--- src/rtl/ex_stage_param.sv ---
// Parametrised execute stage with EX/MEM pipeline register, flag bypass and shifter.
// Define EX_MUL_EN to build the iterative shift-add multiplier (alu_ctrl 3'b001).

module ex_stage_param #(
    parameter int WIDTH  = 64,
    parameter int REG_AW = 5,
    localparam int SHW   = $clog2(WIDTH)
) (
    input  logic              clk,
    input  logic              reset,
    input  logic              valid_in,
    input  logic [WIDTH-1:0]  d1,
    input  logic [WIDTH-1:0]  d2,
    input  logic [WIDTH-1:0]  mem_in,
    input  logic [SHW-1:0]    shamt,
    input  logic              shift_dir,
    input  logic              shift_sel,
    input  logic [2:0]        alu_ctrl,
    input  logic              flag_en,
    input  logic [REG_AW-1:0] wr_reg_in,
    input  logic              mem_write_in,
    input  logic              mem_read_in,
    input  logic              mem_to_reg_in,
    input  logic              reg_write_in,
    input  logic              stall,
    input  logic              flush,
    output logic [WIDTH-1:0]  exec_out,
    output logic [WIDTH-1:0]  mem_out,
    output logic [REG_AW-1:0] wr_reg_out,
    output logic              mem_write_out,
    output logic              mem_read_out,
    output logic              mem_to_reg_out,
    output logic              reg_write_out,
    output logic              valid_out,
    output logic [WIDTH-1:0]  exec_fwd,
    output logic [REG_AW-1:0] wr_reg_fwd,
    output logic              flag_n,
    output logic              flag_z,
    output logic              flag_v,
    output logic              flag_c,
    output logic              cond_n,
    output logic              cond_v,
    output logic              ex_busy
);

    logic [WIDTH-1:0]  w_alu, w_shift, w_exec, w_prod;
    logic [WIDTH:0]    w_sum, w_dif;
    logic              w_alu_c, w_alu_v, w_new_c, w_new_v;
    logic              w_busy, w_mul_done;
    logic [WIDTH-1:0]  r_exec, r_mem;
    logic [REG_AW-1:0] r_wr;
    logic              r_mw, r_mr, r_m2r, r_rw, r_valid;
    logic              r_n, r_z, r_v, r_c;

    assign w_sum = {1'b0, d1} + {1'b0, d2};
    assign w_dif = {1'b0, d1} - {1'b0, d2};

    // ALU; subtract carry uses the no-borrow convention
    always_comb begin
        w_alu   = {WIDTH{1'b0}};
        w_alu_c = 1'b0;
        w_alu_v = 1'b0;
        case (alu_ctrl)
            3'b000: w_alu = d2;
            3'b010: begin
                w_alu   = w_sum[WIDTH-1:0];
                w_alu_c = w_sum[WIDTH];
                w_alu_v = (d1[WIDTH-1] == d2[WIDTH-1]) && (w_sum[WIDTH-1] != d1[WIDTH-1]);
            end
            3'b011: begin
                w_alu   = w_dif[WIDTH-1:0];
                w_alu_c = ~w_dif[WIDTH];
                w_alu_v = (d1[WIDTH-1] != d2[WIDTH-1]) && (w_dif[WIDTH-1] != d1[WIDTH-1]);
            end
            3'b100:  w_alu = d1 & d2;
            3'b101:  w_alu = d1 | d2;
            3'b110:  w_alu = d1 ^ d2;
            default: w_alu = {WIDTH{1'b0}};
        endcase
    end

    assign w_shift = shift_dir ? (d1 << shamt) : (d1 >> shamt);

    // Result source: finished product, shifter or ALU
    always_comb begin
        if (w_mul_done) begin
            w_exec  = w_prod;
            w_new_c = 1'b0;
            w_new_v = 1'b0;
        end else if (shift_sel) begin
            w_exec  = w_shift;
            w_new_c = 1'b0;
            w_new_v = 1'b0;
        end else begin
            w_exec  = w_alu;
            w_new_c = w_alu_c;
            w_new_v = w_alu_v;
        end
    end

`ifdef EX_MUL_EN
    typedef enum logic [1:0] {S_IDLE = 2'd0, S_MUL = 2'd1, S_DONE = 2'd2} state_t;
    state_t           r_state, w_next;
    logic [WIDTH-1:0] r_mcand, r_mplier, r_prod;
    logic [SHW-1:0]   r_cnt;
    logic             w_start;

    assign w_start = valid_in && (alu_ctrl == 3'b001) && !flush;

    // Multiplier state register
    always_ff @(posedge clk) begin
        if (reset) r_state <= S_IDLE;
        else       r_state <= w_next;
    end

    // Multiplier next state; DONE waits out a downstream stall so the product is not lost
    always_comb begin
        w_next = r_state;
        case (r_state)
            S_IDLE:  if (w_start) w_next = S_MUL; else w_next = S_IDLE;
            S_MUL:   if (flush) w_next = S_IDLE;
                     else if (r_cnt == SHW'(WIDTH - 1)) w_next = S_DONE;
                     else w_next = S_MUL;
            S_DONE:  if (flush || !stall) w_next = S_IDLE; else w_next = S_DONE;
            default: w_next = S_IDLE;
        endcase
    end

    // Multiplier outputs
    always_comb begin
        w_busy     = 1'b0;
        w_mul_done = 1'b0;
        case (r_state)
            S_IDLE:  w_busy = w_start;
            S_MUL:   w_busy = 1'b1;
            S_DONE:  w_mul_done = 1'b1;
            default: w_busy = 1'b0;
        endcase
    end

    // Shift-add datapath: one multiplier bit per MUL cycle
    always_ff @(posedge clk) begin
        if (reset) begin
            r_mcand  <= {WIDTH{1'b0}};
            r_mplier <= {WIDTH{1'b0}};
            r_prod   <= {WIDTH{1'b0}};
            r_cnt    <= {SHW{1'b0}};
        end else if (r_state == S_IDLE && w_start) begin
            r_mcand  <= d1;
            r_mplier <= d2;
            r_prod   <= {WIDTH{1'b0}};
            r_cnt    <= {SHW{1'b0}};
        end else if (r_state == S_MUL) begin
            r_prod   <= r_prod + (r_mplier[0] ? r_mcand : {WIDTH{1'b0}});
            r_mcand  <= r_mcand << 1;
            r_mplier <= r_mplier >> 1;
            r_cnt    <= r_cnt + {{(SHW-1){1'b0}}, 1'b1};
        end
    end

    assign w_prod = r_prod;
`else
    assign w_busy     = 1'b0;
    assign w_mul_done = 1'b0;
    assign w_prod     = {WIDTH{1'b0}};
`endif

    // EX/MEM register and flags: reset > flush > hold > capture
    always_ff @(posedge clk) begin
        if (reset) begin
            r_exec <= {WIDTH{1'b0}};
            r_mem  <= {WIDTH{1'b0}};
            r_wr   <= {REG_AW{1'b0}};
            r_mw   <= 1'b0;
            r_mr   <= 1'b0;
            r_m2r  <= 1'b0;
            r_rw   <= 1'b0;
            r_valid <= 1'b0;
            r_n <= 1'b0;
            r_z <= 1'b0;
            r_v <= 1'b0;
            r_c <= 1'b0;
        end else if (flush) begin
            r_exec <= {WIDTH{1'b0}};
            r_mem  <= {WIDTH{1'b0}};
            r_wr   <= {REG_AW{1'b0}};
            r_mw   <= 1'b0;
            r_mr   <= 1'b0;
            r_m2r  <= 1'b0;
            r_rw   <= 1'b0;
            r_valid <= 1'b0;
        end else if (!(stall || w_busy)) begin
            r_exec  <= w_exec;
            r_mem   <= mem_in;
            r_wr    <= wr_reg_in;
            r_mw    <= mem_write_in;
            r_mr    <= mem_read_in;
            r_m2r   <= mem_to_reg_in;
            r_rw    <= reg_write_in;
            r_valid <= valid_in;
            if (valid_in && flag_en) begin
                r_n <= w_exec[WIDTH-1];
                r_z <= (w_exec == {WIDTH{1'b0}});
                r_v <= w_new_v;
                r_c <= w_new_c;
            end
        end
    end

    assign exec_out       = r_exec;
    assign mem_out        = r_mem;
    assign wr_reg_out     = r_wr;
    assign mem_write_out  = r_mw;
    assign mem_read_out   = r_mr;
    assign mem_to_reg_out = r_m2r;
    assign reg_write_out  = r_rw;
    assign valid_out      = r_valid;
    assign flag_n         = r_n;
    assign flag_z         = r_z;
    assign flag_v         = r_v;
    assign flag_c         = r_c;
    assign exec_fwd       = w_exec;
    assign wr_reg_fwd     = (valid_in && reg_write_in) ? wr_reg_in : {REG_AW{1'b0}};
    assign cond_n         = (flag_en && valid_in) ? w_exec[WIDTH-1] : r_n;
    assign cond_v         = (flag_en && valid_in) ? w_new_v : r_v;
    assign ex_busy        = w_busy;

endmodule

--- config.mk ---
export PLATFORM = ihp-sg13g2
export DESIGN_NAME = ex_stage_param
export DESIGN_NICKNAME = d
export VERILOG_FILES = /design/src/rtl/ex_stage_param.sv
export SDC_FILE = /design/constraint.sdc
export NUM_CORES = 1
export LEC_CHECK = 0
export BUFFER_PORTS_ARGS = -buffer_cell sg13g2_buf_4
export CAP_MARGIN = 20
export CORE_UTILIZATION = 40
export CTS_BUF_LIST = sg13g2_buf_8
export CTS_CLUSTER_DIAMETER = 100
export DETAILED_ROUTE_END_ITERATION = 6
export SETUP_SLACK_MARGIN = 0.2
export SLEW_MARGIN = 20
export SYNTH_ARGS = -nofsm -noshare
export SYNTH_HDL_FRONTEND = slang
export SYNTH_SLANG_ARGS = --single-unit
--- constraint.sdc ---
create_clock -name clk -period 5.87 [get_ports clk]
set_clock_uncertainty 0.1 [all_clocks]
set_input_delay 1.4675 -clock clk [delete_from_list [all_inputs] [get_ports clk]]
set_output_delay 1.4675 -clock clk [all_outputs]
set_load 0.005 [all_outputs]
==> summary.md, run 1 <==
| Metric | Value |
|---|---|
| Status | `finished, violations left` |
| Failing checks | `fanout limit, setup timing` |
| Stages on worst setup path | `20` |
| Worst Path Arrival | `4.32 ns` |
| Grt ovf | `0` |
| Fin crit share | `1.00` |
| Filler instances | `7806` |
| Final HPWL DP | `153000 µm` |
| Clk buf depth | `3` |
| Die H | `386 µm` |
| Cells along the critical path | `buf_16 > xnor2_1 > nor2_2 > a221oi_1 > nand2_1 > a21o_2 > a221oi_1 > buf_2 > o21ai_1 > buf_2 > a221oi_1 > nand2b_2 > a221oi_1 > a221oi_1 > nand2b_2 > nand3_1 > a221oi_1 > buf_2 > mux2_1 > buf_8` |
| Unrepaired setup endpoints after global routing | `true` |
| Clk slew on worst S/H paths | `0.02 ns` |
| WL/cell | `36.3 µm` |
| Post-Place Cell Area | `0.0558 mm²` |
| Final setup viols | `1` |
| Final worst hold slack | `0.201 ns` |
| Final WL | `181000 µm` |
| 1st-iter DRT viols | `3637` |
| Worst setup endpoint | `cond_v` |
| Placed Cells | `4786` |
| CP top delay family | `compound AO/OA/AOI/OAI gates` |
| Cell area after layout | `0.0588 mm²` |
| Crit-path max cell delay | `0.30 ns` |
| Sum of negative setup slack | `-0.0194 ns` |
| CP Class | `in -> out` |
| Clk Latency, worst-skew pair | `0.31 ns` |
| Min cycle time layout | `5.89 ns` |
| Number of top-level pins | `432` |
| Max-fanout violation count | `1` |
| Leakage power | `4210 nW` |
| CTS tree | `done` |
| NumNets Final | `5188` |
| Critical Path RT | `4.30 ns` |
| Post-synthesis sequential area ratio | `0.141` |
| Final hold violation count | `0` |
| Final Util | `0.482` |
| Drt first pass iters | `5` |
| Die width | `386 µm` |
| Fin worst setup slack | `-0.0194 ns` |
| Via density | `7.04` |
| Worst path slowest cell | `a221oi_1` |
| Area growth syn-to-layout | `19.1%` |
| Share of layout cells above drive strength 1 | `0.125` |
| Drt drc | `0` |
| FP Rows | `92` |
| CP max FO | `4` |
| Die ar. | `0.149 mm²` |
| Number of global-route vias before repair | `32.6k` |
| Simple-gate share of the synthesized area | `0.274` |
| Pre-CTS setup slack | `-0.193 ns` |
| Mux share of post-synthesis cell area | `0.172` |
| Worst Setup End Kind | `output port` |
| Num CTS Buffers | `49` |
| CTS Root Cell | `buf_8` |
| Launch point of the worst reg-to-reg path | `flag_n` |
| R2R depth | `3` |
| CTS Hold Buffers Added | `0` |
| Vias | `35.1k` |
| Pin count of the biggest net entering global routing | `17` |
| Max-slew violation count | `0` |
| Layout Cells excl Fill | `4982` |
| First-pass GRT wire length | `255000 µm` |
| Initial Utilization | `0.404` |
| Mean Syn Cell Area | `11.6 µm²` |
| Worst reg2reg setup slack | `5.19 ns` |
| Routed Antenna Nets | `0` |
| Synth warn | `1` |
| Mapped Cells | `4249` |
| Commonest cells after routing, fill and taps aside | `buf_1 (628), a21oi_1 (515), nand2_1 (463)` |
| Relative slew slack | `0.769` |
| Cell mode on critical path | `a221oi_1` |
| Main combinational cell family by area after synthesis | `simple AND/OR/NAND/NOR gates` |
| Worst-margin pin slew | `0.578 ns` |
| Power Dens Cells | `71.7 mW/mm²` |
| Core area | `0.122 mm²` |
| FF-to-FF End | `flag_n` |
| Tap Count | `0` |
| Compound-Gate Fraction of Synth Area | `0.247` |
| Initial antenna violation count | `0` |
| Total power | `4.21 mW` |
| Hold Path Class | `reg -> reg` |
| Maximum vdd ir drop | `0.00251 V` |
| Max Cap Viol | `0` |
| Clock sinks | `142` |
| Placer Congestion | `0.647` |
| Antenna Cells | `0` |
| Crit path launch type | `input pin` |
| Crit path from | `d1[13]` |
| Gr usage total | `0.150` |
| Yosys cell types | `39` |
| XOR/XNOR share of the synthesized area | `0.0388` |
| IO Port Bufs | `430` |
| Buf/Inv on CP | `5` |
| Synth Cell Area | `0.0493 mm²` |
| FMAX | `170 MHz` |
| H-tree Lvls | `5` |
| Post-synthesis register bit count | `142` |
| Commonest non-fill, non-tap cell in the layout | `buf_1` |
## how the worst min path moves through the flow
| stage | startpoint | end | cells past startpoint |
|---|---|---|---|
| final | mem_out[39] | mem_out[39] | 2 |
| after detailed placement | flag_c | flag_c | 2 |
| after global placement | flag_c | flag_c | 2 |
| after CTS | flag_c | flag_c | 2 |
| after global routing | flag_c | flag_c | 2 |
| after floorplan | exec_out[12] | exec_out[12] | 2 |
## routing by layer
layer / up-vias / track usage / routed length [µm]
Metal1: 16200 / - / -
Metal2: 16500 / 0.348 / 81100
Metal3: 2288 / 0.245 / 80500
Metal4: 117 / 0.0140 / 17500
Metal5: - / 0.00339 / 1820
## cell type report
class,count,area [µm²],area share
clock buffers,49,1160,0.0197
clock inverters,14,76.2,0.00130
tie cells,143,1040,0.0177
repair buffers,1148,12200,0.208
multi-input cells,3304,36300,0.618
flip-flops and latches,142,6960,0.118
inverters,182,1010,0.0171
## worst reg2reg max path, stage by stage (launching register included)
cell and delay [ns]:
dfrbpq_1 0.23, nand2_1 0.07, o21ai_1 0.05, nor2b_1 0.11
## cells by family (layout without fill, tap and decap cells)
group | Yosys count | after routing
buffers and inverters | 801 | 1393
other | 2 | 143
and+or+nand+nor | 1581 | 1581
muxes | 371 | 371
AOI/OAI and AO/OA | 1220 | 1220
xor gates and xnor gates | 132 | 132
DFF | 142 | 142
## repair_timing
action                     in CTS  in global routing
setup buffers                  68                 65
gates resized for setup        22                 84
pin swaps                      36                 66
setup endpoints to repair      13                 34
## cells in the mapped netlist (all sizes together)
| library cell | count | share of area |
|---|---|---|
| or4 | 13 | 0.0038 |
| and4 | 13 | 0.0038 |
| xor2 | 53 | 0.016 |
| a21o | 72 | 0.019 |
| buf | 619 | 0.11 |
| or2 | 48 | 0.0088 |
| nand3b | 16 | 0.0041 |
| a221oi | 136 | 0.040 |
| nand3 | 120 | 0.022 |
| nand2b | 175 | 0.032 |
| nor4 | 31 | 0.0073 |
| tiehi | 1 | 0.00015 |
| nor3 | 93 | 0.017 |
| or3 | 19 | 0.0049 |
| mux4 | 87 | 0.067 |
| a22oi | 68 | 0.015 |
| a21oi | 528 | 0.097 |
| nor2 | 321 | 0.047 |
| nand4 | 66 | 0.015 |
| mux2 | 284 | 0.10 |
| nand2 | 464 | 0.068 |
| tielo | 1 | 0.00015 |
| and2 | 101 | 0.019 |
| o21ai | 416 | 0.076 |
| xnor2 | 79 | 0.023 |
| nor2b | 72 | 0.013 |
| dfrbpq | 142 | 0.14 |
| and3 | 29 | 0.0075 |
| inv | 182 | 0.020 |
## report_power, final
group | switching, mW | internal, mW
clock network | 0.329 | 0.617
registers | 0.0112 | 1.35
logic | 1.12 | 0.786
(Power assumes the default switching activity.)
==> inputs of run 2 (changes only) <==
ABC_AREA = 1   (was default)
CTS_CLUSTER_DIAMETER = 80   (was 100)
==> summary.md, run 2 <==
| Metric | Value |
|---|---|
| Commonest non-fill, non-tap cell in the layout | `buf_1 (unchanged)` |
| NumNets Final | `5700 (was 5188)` |
| Antenna Cells | `0 (unchanged)` |
| FMAX | `159 MHz (was 170 MHz)` |
| FF-to-FF End | `mem_out[51] (was flag_n)` |
| Vias | `33.5k (was 35.1k)` |
| Gr usage total | `0.148 (was 0.150)` |
| First-pass GRT wire length | `224000 µm (was 255000 µm)` |
| Commonest cells after routing, fill and taps aside | `buf_1 (806), nand2_1 (635), a21oi_1 (624) (was buf_1 (628), a21oi_1 (515), nand2_1 (463))` |
| Core area | `0.104 mm² (was 0.122 mm²)` |
| Grt ovf | `0 (unchanged)` |
| Num CTS Buffers | `49 (unchanged)` |
| Die H | `361 µm (was 386 µm)` |
| Final hold violation count | `0 (unchanged)` |
| Fin worst setup slack | `-0.429 ns (was -0.0194 ns)` |
| Routed Antenna Nets | `0 (unchanged)` |
| Cell mode on critical path | `buf_1 (was a221oi_1)` |
| Worst Hold Launch | `flag_c (was mem_out[39])` |
| Count leader, synth | `nand2_1 (was a21oi_1)` |
| Fin crit share | `1.07 (was 1.00)` |
| Number of global-route vias before repair | `31.5k (was 32.6k)` |
| Synth top area share | `0.164 (was 0.141)` |
| R2R depth | `2 (was 3)` |
| Clock sinks | `142 (unchanged)` |
| Status | `finished, violations left (unchanged)` |
| Synth Flop Type | `dfrbpq_1 (unchanged)` |
| Tap Count | `0 (unchanged)` |
| Post-synthesis register bit count | `142 (unchanged)` |
| WL/cell | `28.4 µm (was 36.3 µm)` |
| Most frequent cells after synthesis | `nand2_1 (688), a21oi_1 (638), inv_1 (524) (was a21oi_1 (525), nand2_1 (464), buf_1 (429))` |
| Number of top-level pins | `432 (unchanged)` |
| Worst Hold Endpoint | `flag_c (was mem_out[39])` |
| Clk Latency, worst-skew pair | `0.30 ns (was 0.31 ns)` |
| Synth Cell Area | `0.0424 mm² (was 0.0493 mm²)` |
| Mapped Cells | `4270 (was 4249)` |
| Die width | `361 µm (was 386 µm)` |
| Failing checks | `fanout limit, setup timing (unchanged)` |
| FP Rows | `85 (was 92)` |
| Drt drc | `0 (unchanged)` |
| Yosys cell types | `39 (unchanged)` |
| CP Class | `in -> reg (was in -> out)` |
| Worst path slowest cell | `o21ai_1 (was a221oi_1)` |
| Final setup viols | `32 (was 1)` |
| Initial antenna violation count | `0 (unchanged)` |
| Hold Path Class | `reg -> reg (unchanged)` |
| CTS tree | `done (unchanged)` |
| Crit path launch type | `input pin (unchanged)` |
| Initial Utilization | `0.406 (was 0.404)` |
| CTS Root Cell | `buf_8 (unchanged)` |
| Maximum vdd ir drop | `0.00269 V (was 0.00251 V)` |
| Critical Path RT | `5.96 ns (was 4.30 ns)` |
| Max-slew violation count | `0 (unchanged)` |
| Compound-Gate Fraction of Synth Area | `0.277 (was 0.247)` |
| Max-fanout violation count | `1 (unchanged)` |
| XOR/XNOR share of the synthesized area | `0.00137 (was 0.0388)` |
| Crit-path max cell delay | `0.21 ns (was 0.30 ns)` |
| IO Port Bufs | `430 (unchanged)` |
| Leakage power | `3310 nW (was 4210 nW)` |
| Share of layout cells above drive strength 1 | `0.179 (was 0.125)` |
| Worst-margin pin slew | `0.469 ns (was 0.578 ns)` |
| Pre-CTS setup slack | `-0.0371 ns (was -0.193 ns)` |
| Final Util | `0.536 (was 0.482)` |
| Synth warn | `1 (unchanged)` |
| Simple-gate share of the synthesized area | `0.370 (was 0.274)` |
| Worst Path Arrival | `6.39 ns (was 4.32 ns)` |
| Area growth syn-to-layout | `32.1% (was 19.1%)` |
| Filler instances | `6495 (was 7806)` |
| Worst reg2reg setup slack | `5.26 ns (was 5.19 ns)` |
| Clk buf depth | `3 (unchanged)` |
| Main combinational cell family by area after synthesis | `simple AND/OR/NAND/NOR gates (unchanged)` |
| Worst Setup End Kind | `register (was output port)` |
| Largest area contributor in the netlist | `dfrbpq_1 (unchanged)` |
| Clk slew on worst S/H paths | `0.03 ns (was 0.02 ns)` |
| Drt first pass iters | `5 (unchanged)` |
| Unrepaired setup endpoints after global routing | `true (unchanged)` |
| Placer Congestion | `0.623 (was 0.647)` |
| Final HPWL DP | `126000 µm (was 153000 µm)` |
| 1st-iter DRT viols | `2721 (was 3637)` |
| Post-synthesis sequential area ratio | `0.164 (was 0.141)` |
| H-tree Lvls | `5 (unchanged)` |
| Area occupied by registers | `0.00696 mm² (unchanged)` |
| Area of the multi-input gates | `0.0297 mm² (was 0.0363 mm²)` |
| Mean Syn Cell Area | `9.93 µm² (was 11.6 µm²)` |
| Most area-consuming cells after synthesis | `dfrbpq_1 (16%), a21oi_1 (14%), nand2_1 (12%) (was dfrbpq_1 (14%), mux2_1 (10%), a21oi_1 (9.7%))` |
| Die ar. | `0.130 mm² (was 0.149 mm²)` |
| Launch point of the worst reg-to-reg path | `mem_out[51] (was flag_n)` |
| Mux share of post-synthesis cell area | `0.0432 (was 0.172)` |
| Pin count of the biggest net entering global routing | `17 (unchanged)` |
| Final WL | `156000 µm (was 181000 µm)` |
| Hold Path Depth | `2 (unchanged)` |
| Relative slew slack | `0.813 (was 0.769)` |
| Max Cap Viol | `0 (unchanged)` |
| Power Dens Cells | `71.2 mW/mm² (was 71.7 mW/mm²)` |
| CP max FO | `3 (was 4)` |
| Via density | `6.10 (was 7.04)` |
| Min cycle time layout | `6.30 ns (was 5.89 ns)` |
-- run 2: routing by layer --
metal,wire (µm),vias to the layer above,GRT usage
Metal1,-,16300,-
Metal4,14500,95,0.0181
Metal2,63200,15200,0.306
Metal3,77200,1944,0.268
Metal5,1420,-,0.00294
-- run 2: area by class of cell --
type / count / share of cell area
multi-input combinational: 3235 / 0.531
clock buffer: 49 / 0.0207
tie: 143 / 0.0185
clock inverter: 14 / 0.00136
sequential: 142 / 0.124
timing repair buffer: 1375 / 0.250
inverter: 536 / 0.0541
-- run 2: metrics by stage --
stage                     cells  TNS, ns  hold slack, ns  total power [mW]  cell area, µm²
final                      5494    -4.69           0.206              3.98           56000
after CTS                  5414        0           0.207              3.82           54400
after detailed placement   4932  -0.0994           0.197              2.76           49800
after global placement     4932  -0.0731           0.196              2.75           49800
after global routing       5494    -9.91           0.232              4.16           56000
after floorplan            4411        0           0.187              2.22           43400
-- run 2: repair_timing --
item / CTS / global route
hold buffers: 0 / 0
endpoints found under the setup margin: 22 / 56
setup buffers: 419 / 80
hold endpoints to repair: 0 / 0
gates resized for setup: 64 / 245
pin swaps: 21 / 87
-- run 2: worst max-delay path by stage --
stage / start / endpoint / slack [ns]
CTS: d2[0] / cond_n / 0.09
global placement: d2[1] / cond_v / -0.05
floorplan: d1[1] / cond_v / 0.34
detailed placement: d2[1] / cond_v / -0.04
finish: d1[0] / flag_z / -0.43
global route: d2[1] / flag_z / -0.67
-- run 2: logic make-up after synthesis --
group,Yosys count
flip-flops,142
other,2
AO/OA/AOI/OAI,1250
buffers and inverters,891
XOR/XNOR,4
multiplexers,101
AND/OR/NAND/NOR,1880
-- run 2: power by group --
part / internal (mW) / switching, mW / total, mW
registers: 1.36 / 0.0155 / 1.38
clock network: 0.617 / 0.324 / 0.944
logic: 0.677 / 0.985 / 1.66
-- run 2: worst max-delay path: cells and delay by family --
family / cells / cell delay, ns
compound gates: 3 / 0.38
buf+inv: 29 / 2.30
simple gates: 27 / 2.31
==> inputs of run 3 (changes only) <==
SETUP_SLACK_MARGIN = 0.1   (was 0.2)
==> summary.md, run 3 (same netlist as run 2, synthesis figures left out) <==
| Metric | Value |
|---|---|
| Routed Antenna Nets | `0 (unchanged)` |
| Clk buf depth | `3 (unchanged)` |
| Placed Cells | `4932 (unchanged)` |
| Power share of the clock group | `0.242 (was 0.237)` |
| Grt ovf | `0 (unchanged)` |
| CTS tree | `done (unchanged)` |
| Combinational cell fraction of total power | `0.404 (was 0.418)` |
| WL Metal3 | `76300 µm (was 77200 µm)` |
| Num CTS Buffers | `49 (unchanged)` |
| CP Class | `in -> reg (unchanged)` |
| CTS Root Cell | `buf_8 (unchanged)` |
| Max-fanout violation count | `1 (unchanged)` |
| Worst setup endpoint | `flag_z (unchanged)` |
| Metal2 WL | `62000 µm (was 63200 µm)` |
| Initial antenna violation count | `0 (unchanged)` |
| Layout Cells excl Fill | `5306 (was 5494)` |
| Max Cap Viol | `0 (unchanged)` |
| First-pass GRT wire length | `218000 µm (was 224000 µm)` |
| Leakage power | `3370 nW (was 3310 nW)` |
| Pre-CTS setup slack | `-0.0371 ns (unchanged)` |
| Final setup viols | `21 (was 32)` |
| Number of global-route vias before repair | `30.7k (was 31.5k)` |
| Top Metal Used | `Metal5 (unchanged)` |
| Worst path slowest cell | `nand3_1 (was o21ai_1)` |
| R2R depth | `2 (unchanged)` |
| Initial Utilization | `0.406 (unchanged)` |
| FMAX | `162 MHz (was 159 MHz)` |
| Relative slew slack | `0.776 (was 0.813)` |
| Commonest cells after routing, fill and taps aside | `buf_1 (663), nand2_1 (642), a21oi_1 (627) (was buf_1 (806), nand2_1 (635), a21oi_1 (624))` |
| Area growth syn-to-layout | `28.2% (was 32.1%)` |
| Final worst hold slack | `0.211 ns (was 0.206 ns)` |
| WL/cell | `28.6 µm (was 28.4 µm)` |
| Core area | `0.104 mm² (unchanged)` |
| NumNets Final | `5512 (was 5700)` |
| WL Metal4 | `12100 µm (was 14500 µm)` |
| Worst Path Arrival | `6.28 ns (was 6.39 ns)` |
| Crit path from | `d1[0] (unchanged)` |
| Fin worst setup slack | `-0.321 ns (was -0.429 ns)` |
| Switch Pwr | `1.29 mW (was 1.33 mW)` |
| FP Rows | `85 (unchanged)` |
| Commonest non-fill, non-tap cell in the layout | `buf_1 (unchanged)` |
| FF-to-FF End | `flag_n (was mem_out[51])` |
| Vias | `32.3k (was 33.5k)` |
| Die ar. | `0.130 mm² (unchanged)` |
| Internal cell power | `2.60 mW (was 2.65 mW)` |
| Max-slew violation count | `0 (unchanged)` |
| Antenna Cells | `0 (unchanged)` |
| Power Dens Cells | `71.6 mW/mm² (was 71.2 mW/mm²)` |
| Cell area after layout | `0.0543 mm² (was 0.0560 mm²)` |
| Final HPWL DP | `126000 µm (unchanged)` |
| 1st-iter DRT viols | `2528 (was 2721)` |
| Post-Place Cell Area | `0.0498 mm² (unchanged)` |
| Cell mode on critical path | `nand2_2 (was buf_1)` |
| Clk slew on worst S/H paths | `0.03 ns (about the same)` |
| Pin count of the biggest net entering global routing | `17 (unchanged)` |
| Worst Setup End Kind | `register (unchanged)` |
| Clock sinks | `142 (unchanged)` |
| Launch point of the worst reg-to-reg path | `flag_n (was mem_out[51])` |
| Tap Count | `0 (unchanged)` |
| Unrepaired setup endpoints after global routing | `true (unchanged)` |
| Share of layout cells above drive strength 1 | `0.174 (was 0.179)` |
| Min cycle time layout | `6.19 ns (was 6.30 ns)` |
| Hold Path Class | `reg -> reg (unchanged)` |
| Placer Congestion | `0.623 (unchanged)` |
| Maximum vdd ir drop | `0.00270 V (was 0.00269 V)` |
| Final hold violation count | `0 (unchanged)` |
| Via density | `6.08 (was 6.10)` |
| Die H | `361 µm (unchanged)` |
| IO Port Bufs | `430 (unchanged)` |
| Crit-path max cell delay | `0.12 ns (was 0.21 ns)` |
| Sequential power share | `0.353 (was 0.345)` |
| H-tree Lvls | `5 (unchanged)` |
| Sum of negative setup slack | `-2.88 ns (was -4.69 ns)` |
| Final Util | `0.520 (was 0.536)` |
| Die width | `361 µm (unchanged)` |
| Worst-margin pin slew | `0.561 ns (was 0.469 ns)` |
| Clk Latency, worst-skew pair | `0.31 ns (was 0.30 ns)` |
| Final WL | `152000 µm (was 156000 µm)` |
| Total power | `3.89 mW (was 3.98 mW)` |
| Number of top-level pins | `432 (unchanged)` |
| Drt first pass iters | `5 (unchanged)` |
| Critical Path RT | `5.96 ns (about the same)` |
| Status | `finished, violations left (unchanged)` |
| Fin crit share | `1.05 (was 1.07)` |
| Drt drc | `0 (unchanged)` |
| CP max FO | `3 (unchanged)` |
| Worst reg2reg setup slack | `5.25 ns (was 5.26 ns)` |
| Gr usage total | `0.144 (was 0.148)` |
| Crit path launch type | `input pin (unchanged)` |
| Failing checks | `fanout limit, setup timing (unchanged)` |
| Sw Ratio | `0.331 (was 0.333)` |
[run 3: how the worst min path moves through the flow]
stage | cells after the start | slack [ns] | to | start
after global placement | 2 | 0.20 | flag_c | flag_c
after CTS | 2 | 0.21 | flag_c | flag_c
after floorplan | 2 | 0.19 | flag_c | flag_c
after detailed placement | 2 | 0.20 | flag_c | flag_c
after global routing | 2 | 0.22 | flag_z | flag_z
final | 2 | 0.21 | flag_z | flag_z
[run 3: metal layers]
metal | vias to the layer above | GRT usage
Metal4 | 81 | 0.0136
Metal5 | - | 0.00276
Metal3 | 1598 | 0.265
Metal1 | 15900 | -
Metal2 | 14700 | 0.297
[run 3: power by group through the flow]
stage | clock network (mW) | registers, mW | logic [mW]
6_report | 0.943 | 1.38 | 1.57
5_1_grt | 0.993 | 1.38 | 1.70
4_1_cts | 0.946 | 1.37 | 1.44
3_5_place_dp | 0 | 1.38 | 1.37
3_3_place_gp | 0 | 1.38 | 1.37
2_1_floorplan | 0 | 1.38 | 0.834
[run 3: layout make-up]
type,instances,area [µm²]
inverter,536,3010
multi-input combinational,3235,29700
timing repair buffer,1187,12400
sequential,142,6960
tie,143,1040
clock buffer,49,1160
fill,6646,50100
clock inverter,14,76.2
[run 3: critical path, delay by kind of cell]
family / cells / cell delay (ns)
AOI/OAI and AO/OA: 3 / 0.25
buffers and inverters: 30 / 2.08
and+or+nand+nor: 46 / 2.48
[run 3: timing repair]
item,4_1_cts,5_1_grt
pin swaps,15,57
resized for setup,33,204
hold buffers,0,0
setup buffers,220,91
setup endpoints to repair,16,45
